File: src/rtl/trace_sequencer_pkg.sv
// trace_sequencer_pkg: shared raybox frame/column parameters and sequencer state encoding.
package trace_sequencer_pkg;

   localparam int RB_COLS     = 640;
   localparam int RB_COL_W    = 10;
   localparam int RB_HEIGHT_W = 9;

   typedef enum logic [1:0] {
      ST_IDLE  = 2'd0,
      ST_ISSUE = 2'd1,
      ST_WAIT  = 2'd2,
      ST_WRITE = 2'd3
   } state_e;

   function automatic logic [7:0] sat_inc8(input logic [7:0] v);
      return (v == 8'hFF) ? v : v + 8'd1;
   endfunction

endpackage

File: src/rtl/trace_watchdog.sv
// trace_watchdog: per-column wait timer; expire_o flags the last permitted wait cycle.
module trace_watchdog #(
   parameter  int TIMEOUT = 255,
   localparam int TW      = $clog2(TIMEOUT + 1)
) (
   input  logic clk,
   input  logic reset,
   input  logic clear_i,
   input  logic en_i,
   output logic expire_o
);

   logic [TW-1:0] timer_q;
   logic [TW-1:0] timer_d;

   assign expire_o = en_i && (timer_q == TW'(TIMEOUT - 1));
   assign timer_d  = clear_i ? '0 : (en_i && !expire_o) ? timer_q + 1'b1 : timer_q;

   always_ff @(posedge clk or posedge reset) begin
      if (reset) timer_q <= '0;
      else       timer_q <= timer_d;
   end

endmodule

File: src/rtl/trace_sequencer.sv
// trace_sequencer: per-frame column scheduler; issues one trace per column and writes
// the returned wall height (or FAIL_HEIGHT on timeout) into the column buffer.
module trace_sequencer
   import trace_sequencer_pkg::*;
#(
   parameter int                    COLS        = RB_COLS,
   parameter int                    COL_W       = RB_COL_W,
   parameter int                    HEIGHT_W    = RB_HEIGHT_W,
   parameter int                    TIMEOUT     = 255,
   parameter logic [HEIGHT_W-1:0]   FAIL_HEIGHT = '0
) (
   input  logic                clk,
   input  logic                reset,
   input  logic                enable,
   input  logic                frame_start,
   output logic                trace_start,
   output logic [COL_W-1:0]    trace_col,
   input  logic                trace_done,
   input  logic [HEIGHT_W-1:0] trace_height,
   output logic                wr_en,
   output logic [COL_W-1:0]    wr_addr,
   output logic [HEIGHT_W-1:0] wr_data,
   output logic                busy,
   output logic                frame_done,
   output logic                overrun,
   output logic [7:0]          timeout_count
);

   state_e           state_q;
   logic [COL_W-1:0] col_q;
   logic [COL_W-1:0] col_d;
   logic             last;
   logic             expire;

   assign last  = (col_q == COL_W'(COLS - 1));
   assign col_d = last ? '0 : col_q + 1'b1;

   trace_watchdog #(.TIMEOUT(TIMEOUT)) u_watchdog (
      .clk      (clk),
      .reset    (reset),
      .clear_i  (state_q == ST_ISSUE),
      .en_i     (state_q == ST_WAIT),
      .expire_o (expire)
   );

   // Outputs are set on entry to the state they belong to, so each is a plain flop.
   always_ff @(posedge clk or posedge reset) begin
      if (reset) begin
         state_q       <= ST_IDLE;
         col_q         <= '0;
         trace_start   <= 1'b0;
         trace_col     <= '0;
         wr_en         <= 1'b0;
         wr_addr       <= '0;
         wr_data       <= '0;
         busy          <= 1'b0;
         frame_done    <= 1'b0;
         overrun       <= 1'b0;
         timeout_count <= '0;
      end else begin
         trace_start <= 1'b0;
         wr_en       <= 1'b0;
         frame_done  <= 1'b0;
         if (frame_start && state_q != ST_IDLE) overrun <= 1'b1;
         case (state_q)
            ST_IDLE: begin
               if (frame_start && enable) begin
                  state_q     <= ST_ISSUE;
                  col_q       <= '0;
                  trace_start <= 1'b1;
                  trace_col   <= '0;
                  busy        <= 1'b1;
               end
            end
            ST_ISSUE: state_q <= ST_WAIT;
            ST_WAIT: begin
               if (trace_done || expire) begin
                  state_q    <= ST_WRITE;
                  wr_en      <= 1'b1;
                  wr_addr    <= col_q;
                  wr_data    <= trace_done ? trace_height : FAIL_HEIGHT;
                  frame_done <= last;
                  if (!trace_done) timeout_count <= sat_inc8(timeout_count);
               end
            end
            ST_WRITE: begin
               col_q       <= col_d;
               state_q     <= last ? ST_IDLE : ST_ISSUE;
               trace_start <= !last;
               busy        <= !last;
               if (!last) trace_col <= col_d;
            end
            default: state_q <= ST_IDLE;
         endcase
      end
   end

endmodule

File: config.mk
export PLATFORM = ihp-sg13g2
export DESIGN_NAME = trace_sequencer
export DESIGN_NICKNAME = d
export VERILOG_FILES = /design/src/rtl/trace_sequencer_pkg.sv /design/src/rtl/trace_watchdog.sv /design/src/rtl/trace_sequencer.sv
export SDC_FILE = /design/constraint.sdc
export NUM_CORES = 1
export LEC_CHECK = 0
export BUFFER_PORTS_ARGS = -buffer_cell sg13g2_buf_2
export CAP_MARGIN = 30
export CORE_ASPECT_RATIO = 1.25
export CORE_MARGIN = 22
export CORE_UTILIZATION = 55
export CTS_BUF_LIST = sg13g2_buf_4 sg13g2_buf_8 sg13g2_buf_16
export CTS_CLUSTER_SIZE = 8
export DETAILED_ROUTE_END_ITERATION = 6
export GPL_TIMING_DRIVEN = 0
export PLACE_DENSITY = 0.81
export SYNTH_ARGS = -nofsm -noshare
export SYNTH_HDL_FRONTEND = slang
export SYNTH_SLANG_ARGS = --single-unit
File: constraint.sdc
create_clock -name clk -period 1.9 [get_ports clk]
set_clock_uncertainty 0.2 [all_clocks]
set_input_delay 0.19 -clock clk [delete_from_list [all_inputs] [get_ports clk]]
set_output_delay 0.19 -clock clk [all_outputs]
set_load 0.02 [all_outputs]
## Word-level counts from Yosys, hierarchy flattened

Index checks and enable logic that the tools add are counted.

- Flip-flop bits (word level): 62
- Input port bits: 14
- Logic and storage cells: 62

- Add/sub/neg operators: 3
- Equal/unequal tests: 9
- Muxes and demuxes: 20
- Bitwise operators: 2
- Reduce and logical (&&, ||, !) cells: 16

Operators with widths:

| operator | count |
|---|---|
| 10-bit one-hot mux with 2 select lines | 2 |
| 10-bit two-way mux | 3 |
| 8-bit by 1-bit adder with 8-bit output (second input constant) | 2 |
| 8-bit == test (second input constant) | 2 |
| 8-bit two-way mux | 2 |
| 10-bit by 1-bit adder with 10-bit output (second input constant) | 1 |
| 10-bit == test (second input constant) | 1 |
| 9-bit two-way mux | 1 |
| 2-bit one-hot mux with 4 select lines | 1 |
| 1-bit two-way mux | 7 |
| 2-bit inequality test (second input constant) | 3 |
| 2-bit AND reduction | 3 |
| 2-bit nonzero test | 3 |
| 2-bit == test (second input constant) | 2 |
| 1-bit logical AND | 4 |
| 2-bit two-way mux | 2 |
| 1-bit one-hot mux with 2 select lines | 2 |
| 4-bit AND reduction | 1 |
| 3-bit AND reduction | 1 |
| 2-bit by 1-bit == test with 1-bit output (second input constant) | 1 |
| 1-bit logical NOT | 2 |
| 2-bit logical NOT | 1 |
| 1-bit NOT | 2 |
| 1-bit logical OR | 1 |

## Longest topological paths before layout

Gate-level depths: netlist of the first run.

- Depth in word-level cells: 6
- Depth in mapped cells: 7

## Cells and area by module

Synthesis of the first run repeated with hierarchy kept, for this count alone.

- Cells, all modules: 265
- Area, all modules: 5043.7 um^2

Modules (own cells, without submodules):

| module | instances | cells each | area each (um^2) |
|---|---|---|---|
| trace_sequencer | 1 | 223 | 4323.4 |
| trace_watchdog | 1 | 42 | 720.3 |

## Worst setup path after synthesis of the first run

No wires, ideal clock.

- Path type: register -> register
- Start point: reg col_q[1]
- End point: reg busy
- Data arrival time: 1.040 ns
- Path slack: 0.541 ns
- Cell stages (with the launch flop): 6
- Clock period less this slack: 1.359 ns
- Path through: dfrbpq_1 nand4_1 nor4_2 or2_1 inv_2 a21o_1

- Cells in the longest elaborated chain, start to end: 3

Ends and longest elaborated chain:

| element | RTL line | source |
|---|---|---|
| start, declared | trace_sequencer.sv:30 | `logic [COL_W-1:0] col_q;` |
| start signal, assigned | trace_sequencer.sv:87 | `col_q <= col_d;` |
| 10-bit == test | trace_sequencer.sv:35 | `assign last = (col_q == COL_W'(COLS - 1));` |
| 1-bit logical NOT | - |  |
| 1-bit one-hot mux with 2 select lines | trace_sequencer.sv:65 | `case (state_q)` |
| end signal, assigned | trace_sequencer.sv:90 | `busy <= !last;` |
| end, declared | trace_sequencer.sv:23 | `output logic busy,` |

Every way passes these cells.
A chain may end at the register's enable or synchronous reset.

## Worst setup path in the final report of the first run

- Start point: reg col_q[0]
- End point: reg busy

Same word-level chain as after synthesis.

==> results of run 1 <==
[placed cells by master (no fill, tap or decap), types with 2 or more instances in the layout]
cell type,n
nor2_1,5
and4_1,2
o21ai_1,43
mux2_1,11
nor2b_1,5
nor4_1,3
or2_1,5
buf_4,2
and3_1,2
nor4_2,2
nand2b_1,7
a21o_1,16
nand4_1,5
xor2_1,5
dfrbpq_1,62
nand3_1,11
buf_16,16
dlygate4sd3_1,14
nand2_1,12
buf_2,58
a21oi_1,14
nand3b_1,2
buf_8,2
nor3_1,9
xnor2_1,8
and2_1,21
inv_1,11
buf_1,32
[layer usage]
| layer | wire [um] | vias up | global-route usage [%] |
|---|---|---|---|
| Metal5 | 0 | - | 0 |
| Metal4 | 461 | 0 | 0.2771 |
| Metal1 | - | 1248 | - |
| Metal2 | 6882 | 1180 | 23.83 |
| Metal3 | 4002 | 86 | 9.871 |
[where the power goes]
group          internal, mW  switching [mW]  total, mW
registers              2.18           0.151       2.33
clock network          1.29           0.470       1.76
logic                 0.471           0.625       1.10
[critical path: cells and delay by family (launching register included)]
kind / cells / cell delay, ns
compound gates: 1 / 0.10
buf+inv: 4 / 0.49
flops: 1 / 0.19
simple gates: 3 / 0.70
[repair_timing]
item,in CTS,in global routing
endpoints found under the hold margin,22,0
hold buffers,14,0
endpoints found under the setup margin,1,6
gates resized for setup,1,1
[cell type report]
class	count	area (um^2)	share of cell area (%)
sequential	62	3037	43.79
clock buffer	17	740.3	10.67
timing repair buffer	93	903.6	13.03
inverter	10	56.25	0.8109
multi-input combinational	193	2043	29.45
clock inverter	2	10.89	0.1569
buffer	14	145.2	2.093
[per-stage QoR]
stage	util (%)	TNS, ns	instance area, um^2	setup slack, ns
6_report	75.02	0	6936	0.1099
5_1_grt	75.02	0	6936	0.07713
4_1_cts	75.00	0	6935	0.1064
3_5_place_dp	64.34	0	5949	0.01869
3_3_place_gp	62.46	-12.78	5775	-0.2167
2_1_floorplan	-	0	5276	0.2146
[registers in the layout (all words and copies together), names as in the netlist]
register and count:
col_q 10, trace_col 10, wr_addr 10, wr_data 9
timeout_count 8, u_watchdog.timer_q 8, state_q 2, busy 1
frame_done 1, overrun 1, trace_start 1, wr_en 1
[worst paths after layout]
| kind | from | to | slack (ns) | depth (start not counted) |
|---|---|---|---|---|
| min reg2reg | timeout_count[3]$_DFFE_PP0P_ | timeout_count[3]$_DFFE_PP0P_ | 0.09 | 1 |
| max reg2reg | col_q[0]$_DFFE_PP0P_ | busy$_DFFE_PP0P_ | 0.11 | 8 |
| min | enable | trace_start$_DFF_PP0_ | 0.03 | 5 |
| max in group asynchronous | reset | wr_data[2]$_DFFE_PP0P_ | 0.59 | 6 |
| min in group asynchronous | reset | wr_addr[1]$_DFFE_PP0P_ | 0.30 | 4 |
| max | col_q[0]$_DFFE_PP0P_ | busy$_DFFE_PP0P_ | 0.11 | 8 |
[kinds of logic (layout without fill, tap and decap cells)]
kind of cell | count (synthesis) | in the layout | synth area share, %
AO/OA/AOI/OAI | 75 | 75 | 14.03
XOR/XNOR | 13 | 13 | 3.576
flip-flops | 62 | 62 | 57.57
buffers and inverters | 24 | 136 | 3.817
AND/OR/NAND/NOR | 93 | 93 | 16.85
multiplexers | 12 | 12 | 4.161
==> impl_metrics.tcl, run 1 <==
set metrics [dict create \
    cpPeakStageDelay_ns 0.30 \
    drtPass1Iterations 4 \
    nets 405 \
    ys_warn_count 1 \
    crit_chain "buf_8 > buf_1 > nand4_1 > nor4_2 > buf_1 > or2_1 > inv_2 > a21o_1" \
    syn-cell-area_mm2 0.005276 \
    p_total_mw 5.184 \
    wire_per_inst_um 29.02 \
    cts_tree "built" \
    cts-root-buf "buf_4" \
    clock_path_buffers 2 \
    p_leak_nw 203.4 \
    drc 0 \
    synth_common_cells "dfrbpq_1, o21ai_1, and2_1" \
    htreeDepth 4 \
    grt_pass1_wl_mm 17.62 \
    crit_top_cell "buf_1" \
    die_h_um 153.5 \
    dr.first_iter.drc_count 123 \
    relSlewSlack_pct 86.24 \
    area_delta_synth_final_pct 31.46 \
    portBuffers 55 \
    crit_path_start_kind "flop" \
    status "finished with violations" \
    place.gp.congestion 0.5050 \
    grt-ovfl-total 0 \
    rows 28 \
    clock_latency_ns 0.45 \
    ir_worst_vdd_v 0.009960 \
    synth.top_cell.area_share_pct 57.57 \
    avgSynthCellArea_um2 18.91 \
    die_area_mm2 0.02020 \
    instances_no_fill 391 \
    min_period_ns 1.790 \
    floorplan.initialDensity_pct 57.06 \
    antenna_left 0 \
    crit_fanout 8 \
    worst_ep_arrival_time_ns 1.93 \
    crit_slowest_cell "nand4_1" \
    period_share_pct 94.21 \
    drv_fanout 1 \
    rsz0062_at_grt "false" \
    synthCells 279 \
    drive_gt1_share_pct 21.48 \
    path_clk_slew_ns 0.03 \
    fillers 378 \
    synth_cell_types 31 \
    grt_pass1_vias 2455 \
    grt_antenna_before_repair 0 \
    grt_max_degree 17 \
    insertedDiodeCount 0 \
    worst_ep_required_time_ns 2.04 \
    holdWs_ns 0.02847 \
    synth.ff_latch_count 62 \
    cts_setup_buffers 0 \
    max_freq_ghz 0.5586 \
    violations "max-fanout violations" \
    tap_cells 0 \
    syn-num-nets 293 \
    finalHoldViolations 0 \
    setup_viol 0 \
    p_per_area_mw_per_mm2 747.4 \
    synth_area_leader_cell "dfrbpq_1" \
    end_kind "flop" \
    crit_type "flop to flop" \
    vias_per_cell 6.430 \
    drv_slew 0 \
    hp-class "primary input to flop" \
    synthFlopType "dfrbpq_1" \
    core_area_mm2 0.009246 \
    cts_sinks 62 \
    yosys-top-cells-area "dfrbpq_1, o21ai_1, a21o_1" \
    tightest_slew_ns 0.3450 \
    cts_made_buffers 17 \
    vias 2514 \
    yosysMostFrequentCell "dfrbpq_1" \
    hpwl_mm 8.011 \
    dp_cells 358 \
    maxCapViolations 0 \
    io_pins 56 \
    die_width_um 131.6 \
    ys_seq_area_share_pct 57.57 \
    routed_wl_mm 11.35 \
    grt_usage_pct 8.031 \
]
Power figures use the tool's default switching activity.
==> run 2, diff against run 1 <==
Settings changed: MAX_ROUTING_LAYER from default to Metal4.
==> impl_metrics.tcl, run 2 (synthesis results as in run 1) <==
set metrics [dict create \
    finalHoldViolations 0 \
    wire_per_inst_um 29.03 \
    drv_fanout 1 \
    status "finished with violations" \
    min_period_ns 1.779 \
    crit_fanout 8 \
    vias_per_cell 6.445 \
    grt_usage_pct 11.20 \
    max_freq_ghz 0.5620 \
    rsz0062_at_grt "false" \
    hpwl_mm 8.011 \
    io_pins 56 \
    setup_viol 0 \
    violations "max-fanout violations" \
    final_common_cell "dfrbpq_1" \
    cts-root-buf "buf_4" \
    worst_ep_arrival_time_ns 1.92 \
    crit_path_start_kind "flop" \
    hp-class "primary input to flop" \
    grt_max_degree 17 \
    tap_cells 0 \
    setup_slack_ns 0.1205 \
    instances_no_fill 391 \
    die_h_um 153.5 \
    routed_wl_mm 11.35 \
    placed_cell_area_mm2 0.005949 \
    layout_common_cells "dfrbpq_1, buf_2, o21ai_1" \
    drtPass1Iterations 4 \
    grt_antenna_before_repair 0 \
    fillers 378 \
    drive_gt1_share_pct 21.48 \
    finish.instance_area_mm2 0.006936 \
    worst_ep_required_time_ns 2.04 \
    cts_made_buffers 17 \
    place_ws_ns 0.01869 \
    ir_worst_vdd_v 0.01002 \
    relSlewSlack_pct 86.08 \
    period_share_pct 93.66 \
    maxCapViolations 0 \
    grt_pass1_wl_mm 17.70 \
    cts_setup_buffers 0 \
    tightest_slew_ns 0.3491 \
    drc 0 \
    top_regs "col_q x10, trace_col x10, wr_addr x10" \
    die_area_mm2 0.02020 \
    core_area_mm2 0.009246 \
    p_per_area_mw_per_mm2 747.4 \
    grt_pass1_vias 2462 \
    antenna_left 0 \
    clock_latency_ns 0.46 \
    end_kind "flop" \
    area_delta_synth_final_pct 31.46 \
    dr.first_iter.drc_count 122 \
    path_clk_slew_ns 0.03 \
    htreeDepth 4 \
    place.gp.congestion 0.6245 \
    floorplan.initialDensity_pct 57.06 \
    die_width_um 131.6 \
    crit_type "flop to flop" \
    cts_sinks 62 \
    p_total_mw 5.184 \
    vias 2520 \
    drv_slew 0 \
    grt-ovfl-total 0 \
    holdWs_ns 0.02633 \
    nets 405 \
    rows 28 \
    dp_cells 358 \
    p_leak_nw 203.4 \
    portBuffers 55 \
    insertedDiodeCount 0 \
    clock_path_buffers 2 \
    cts_tree "built" \
]
-- run 2: cell counts in the layout (fill, tap and decap cells not counted) --
No cell type changed its count.
-- run 2: repair_timing --
item                                    in CTS  in global routing
hold buffers                                14                  0
hold endpoints to repair                    22                  0
endpoints found under the setup margin       1                  6
gates resized for setup                      1                  1
-- run 2: area by class of cell --
class | instances | area, um^2 | share of cell area [%]
Sequential cell | 62 | 3037 | 43.79
Timing Repair Buffer | 93 | 903.6 | 13.03
Clock inverter | 2 | 10.89 | 0.1569
Buffer | 14 | 145.2 | 2.093
Clock buffer | 17 | 740.3 | 10.67
Multi-Input combinational cell | 193 | 2043 | 29.45
Inverter | 10 | 56.25 | 0.8109
-- run 2: final timing paths --
check / from / endpoint / slack (ns) / depth (start not counted)
setup / recovery: col_q[0]$_DFFE_PP0P_ / busy$_DFFE_PP0P_ / 0.12 / 8
hold / removal: enable / trace_start$_DFF_PP0_ / 0.03 / 5
setup reg to reg: col_q[0]$_DFFE_PP0P_ / busy$_DFFE_PP0P_ / 0.12 / 8
hold reg to reg: timeout_count[3]$_DFFE_PP0P_ / timeout_count[3]$_DFFE_PP0P_ / 0.09 / 1
max in group asynchronous: reset / wr_data[2]$_DFFE_PP0P_ / 0.59 / 6
min in group asynchronous: reset / wr_addr[1]$_DFFE_PP0P_ / 0.31 / 4
-- run 2: per-layer routing --
layer | track usage [%] | up-vias | wire [um]
Metal5 | - | - | 0
Metal2 | 23.81 | 1190 | 6855
Metal3 | 9.802 | 79 | 4027
Metal1 | - | 1251 | -
Metal4 | 0.4618 | 0 | 467
-- run 2: worst max-delay path, cell delays in order (launching register included) --
cell and delay (ns):
dfrbpq_1 0.19, buf_8 0.07, buf_1 0.14, nand4_1 0.28, nor4_2 0.24, buf_1 0.23
or2_1 0.16, inv_2 0.04, a21o_1 0.10
-- run 2: report_power, final --
| part | switching (mW) | internal (mW) |
|---|---|---|
| Combinational | 0.624 | 0.471 |
| Sequential | 0.150 | 2.18 |
| Clock | 0.471 | 1.29 |
-- run 2: per-stage QoR --
step	utilization, %	TNS (ns)
3_5_place_dp	64.34	0
3_3_place_gp	62.46	-12.78
4_1_cts	75.00	0
2_1_floorplan	-	0
6_report	75.02	0
5_1_grt	75.02	0
==> run 3, diff against run 2 <==
Settings changed: BUFFER_PORTS_ARGS -buffer_cell sg13g2_buf_2 to default, CTS_BUF_LIST sg13g2_buf_4 sg13g2_buf_8 sg13g2_buf_16 to sg13g2_buf_4 sg13g2_buf_8, DONT_BUFFER_PORTS from default to 1, PLACE_DENSITY 0.81 to 0.74.
==> impl_metrics.tcl, run 3 (synthesis results as in run 1) <==
set metrics [dict create \
    grt_antenna_before_repair 0 \
    maxCapViolations 0 \
    max_freq_ghz 0.5534 \
    floorplan.initialDensity_pct 57.06 \
    finish.instance_area_mm2 0.006087 \
    drv_fanout 1 \
    drive_gt1_share_pct 8.333 \
    ir_worst_vdd_v 0.003424 \
    setup_viol 0 \
    grt_usage_pct 9.628 \
    top_regs "col_q x10, trace_col x10, wr_addr x10" \
    p_leak_nw 238.7 \
    hpwl_mm 7.195 \
    grt-ovfl-total 0 \
    finalHoldViolations 0 \
    grt_max_degree 17 \
    insertedDiodeCount 0 \
    hp-class "primary input to flop" \
    p_total_mw 4.232 \
    clock_path_buffers 2 \
    tap_cells 0 \
    status "finished with violations" \
    htreeDepth 4 \
    relSlewSlack_pct 86.81 \
    io_pins 56 \
    clock_latency_ns 0.33 \
    die_area_mm2 0.02020 \
    dr.first_iter.drc_count 95 \
    portBuffers 0 \
    nets 350 \
    area_delta_synth_final_pct 15.37 \
    tightest_slew_ns 0.3308 \
    p_per_area_mw_per_mm2 695.2 \
    worst_ep_arrival_time_ns 1.82 \
    cts-root-buf "buf_4" \
    layout_common_cells "dfrbpq_1, o21ai_1, buf_1" \
    tns_ns 0 \
    vias_per_cell 6.476 \
    end_kind "flop" \
    cts_made_buffers 17 \
    grt_pass1_wl_mm 15.19 \
    crit_path_start_kind "flop" \
    crit_fanout 8 \
    wire_per_inst_um 28.83 \
    die_width_um 131.6 \
    period_share_pct 95.11 \
    worst_ep_required_time_ns 1.91 \
    die_h_um 153.5 \
    drv_slew 0 \
    crit_type "flop to flop" \
    grt_pass1_vias 2183 \
    rows 28 \
    fillers 435 \
    final_common_cell "dfrbpq_1" \
    vias 2176 \
    cts_tree "built" \
    placed_cell_area_mm2 0.005450 \
    core_area_mm2 0.009246 \
    drc 0 \
    holdPathStages 4 \
    place.gp.congestion 0.6400 \
    antenna_left 0 \
    violations "max-fanout violations" \
    rsz0062_at_grt "false" \
    routed_wl_mm 9.688 \
    ff2ff_path_depth 8 \
    path_clk_slew_ns 0.03 \
    cts_sinks 62 \
    min_period_ns 1.807 \
    drtPass1Iterations 4 \
]
[run 3: cell count changes in the layout (fill, tap and decap cells not counted), sizes merged]
cell / delta
buf: -55
[run 3: worst paths after layout]
path	start	slack, ns	to
worst max-delay path	col_q[0]$_DFFE_PP0P_	0.09	busy$_DFFE_PP0P_
worst min-delay path	frame_start	0.05	trace_start$_DFF_PP0_
worst max register to register	col_q[0]$_DFFE_PP0P_	0.09	busy$_DFFE_PP0P_
worst min register to register	u_watchdog.timer_q[7]$_DFFE_PP0P_	0.12	u_watchdog.timer_q[7]$_DFFE_PP0P_
max in group asynchronous	reset	0.51	col_q[1]$_DFFE_PP0P_
min in group asynchronous	reset	0.35	wr_data[6]$_DFFE_PP0P_
[run 3: power by group]
group	internal [mW]	switching, mW
clock	0.636	0.352
sequential	2.19	0.284
combinational	0.364	0.410
[run 3: metrics by stage]
stage          util (%)  worst slack [ns]  hold slack [ns]  instances
3_3_place_gp      57.06           -0.1450           0.1018        279
4_1_cts           65.78           0.01967          0.05318        336
6_report          65.84           0.09298          0.05201        336
5_1_grt           65.84          0.004748          0.07137        336
2_1_floorplan         -            0.2146          0.09803        279
3_5_place_dp      58.95           0.03199           0.1092        303
[run 3: what timing repair did]
action,in CTS,in global routing
hold buffers,14,0
setup buffers,0,0
hold endpoints to repair,18,0
gates resized for setup,0,1
endpoints found under the setup margin,0,8
[run 3: per-layer routing]
metal / vias to the layer above / global-route usage, % / routed length (um)
Metal1: 1141 / - / -
Metal4: 0 / 0 / 299
Metal2: 984 / 18.93 / 5445
Metal3: 51 / 9.871 / 3943
Metal5: - / - / 0
[run 3: area by class of cell]
| type | count | area (um^2) | share of cell area [%] |
|---|---|---|---|
| Clock buffer | 17 | 391.9 | 6.438 |
| Timing Repair Buffer | 38 | 402.8 | 6.617 |
| Sequential cell | 62 | 3037 | 49.90 |
| Inverter | 10 | 56.25 | 0.9240 |
| Clock inverter | 2 | 10.89 | 0.1788 |
| Buffer | 14 | 145.2 | 2.385 |
| Multi-Input combinational cell | 193 | 2043 | 33.56 |
[run 3: critical path, stage by stage, from the launching register on]
cell	delay, ns
dfrbpq_1	0.19
buf_8	0.07
buf_1	0.14
nand4_1	0.25
nor4_2	0.27
buf_1	0.25
or2_1	0.18
inv_2	0.04
a21o_1	0.10
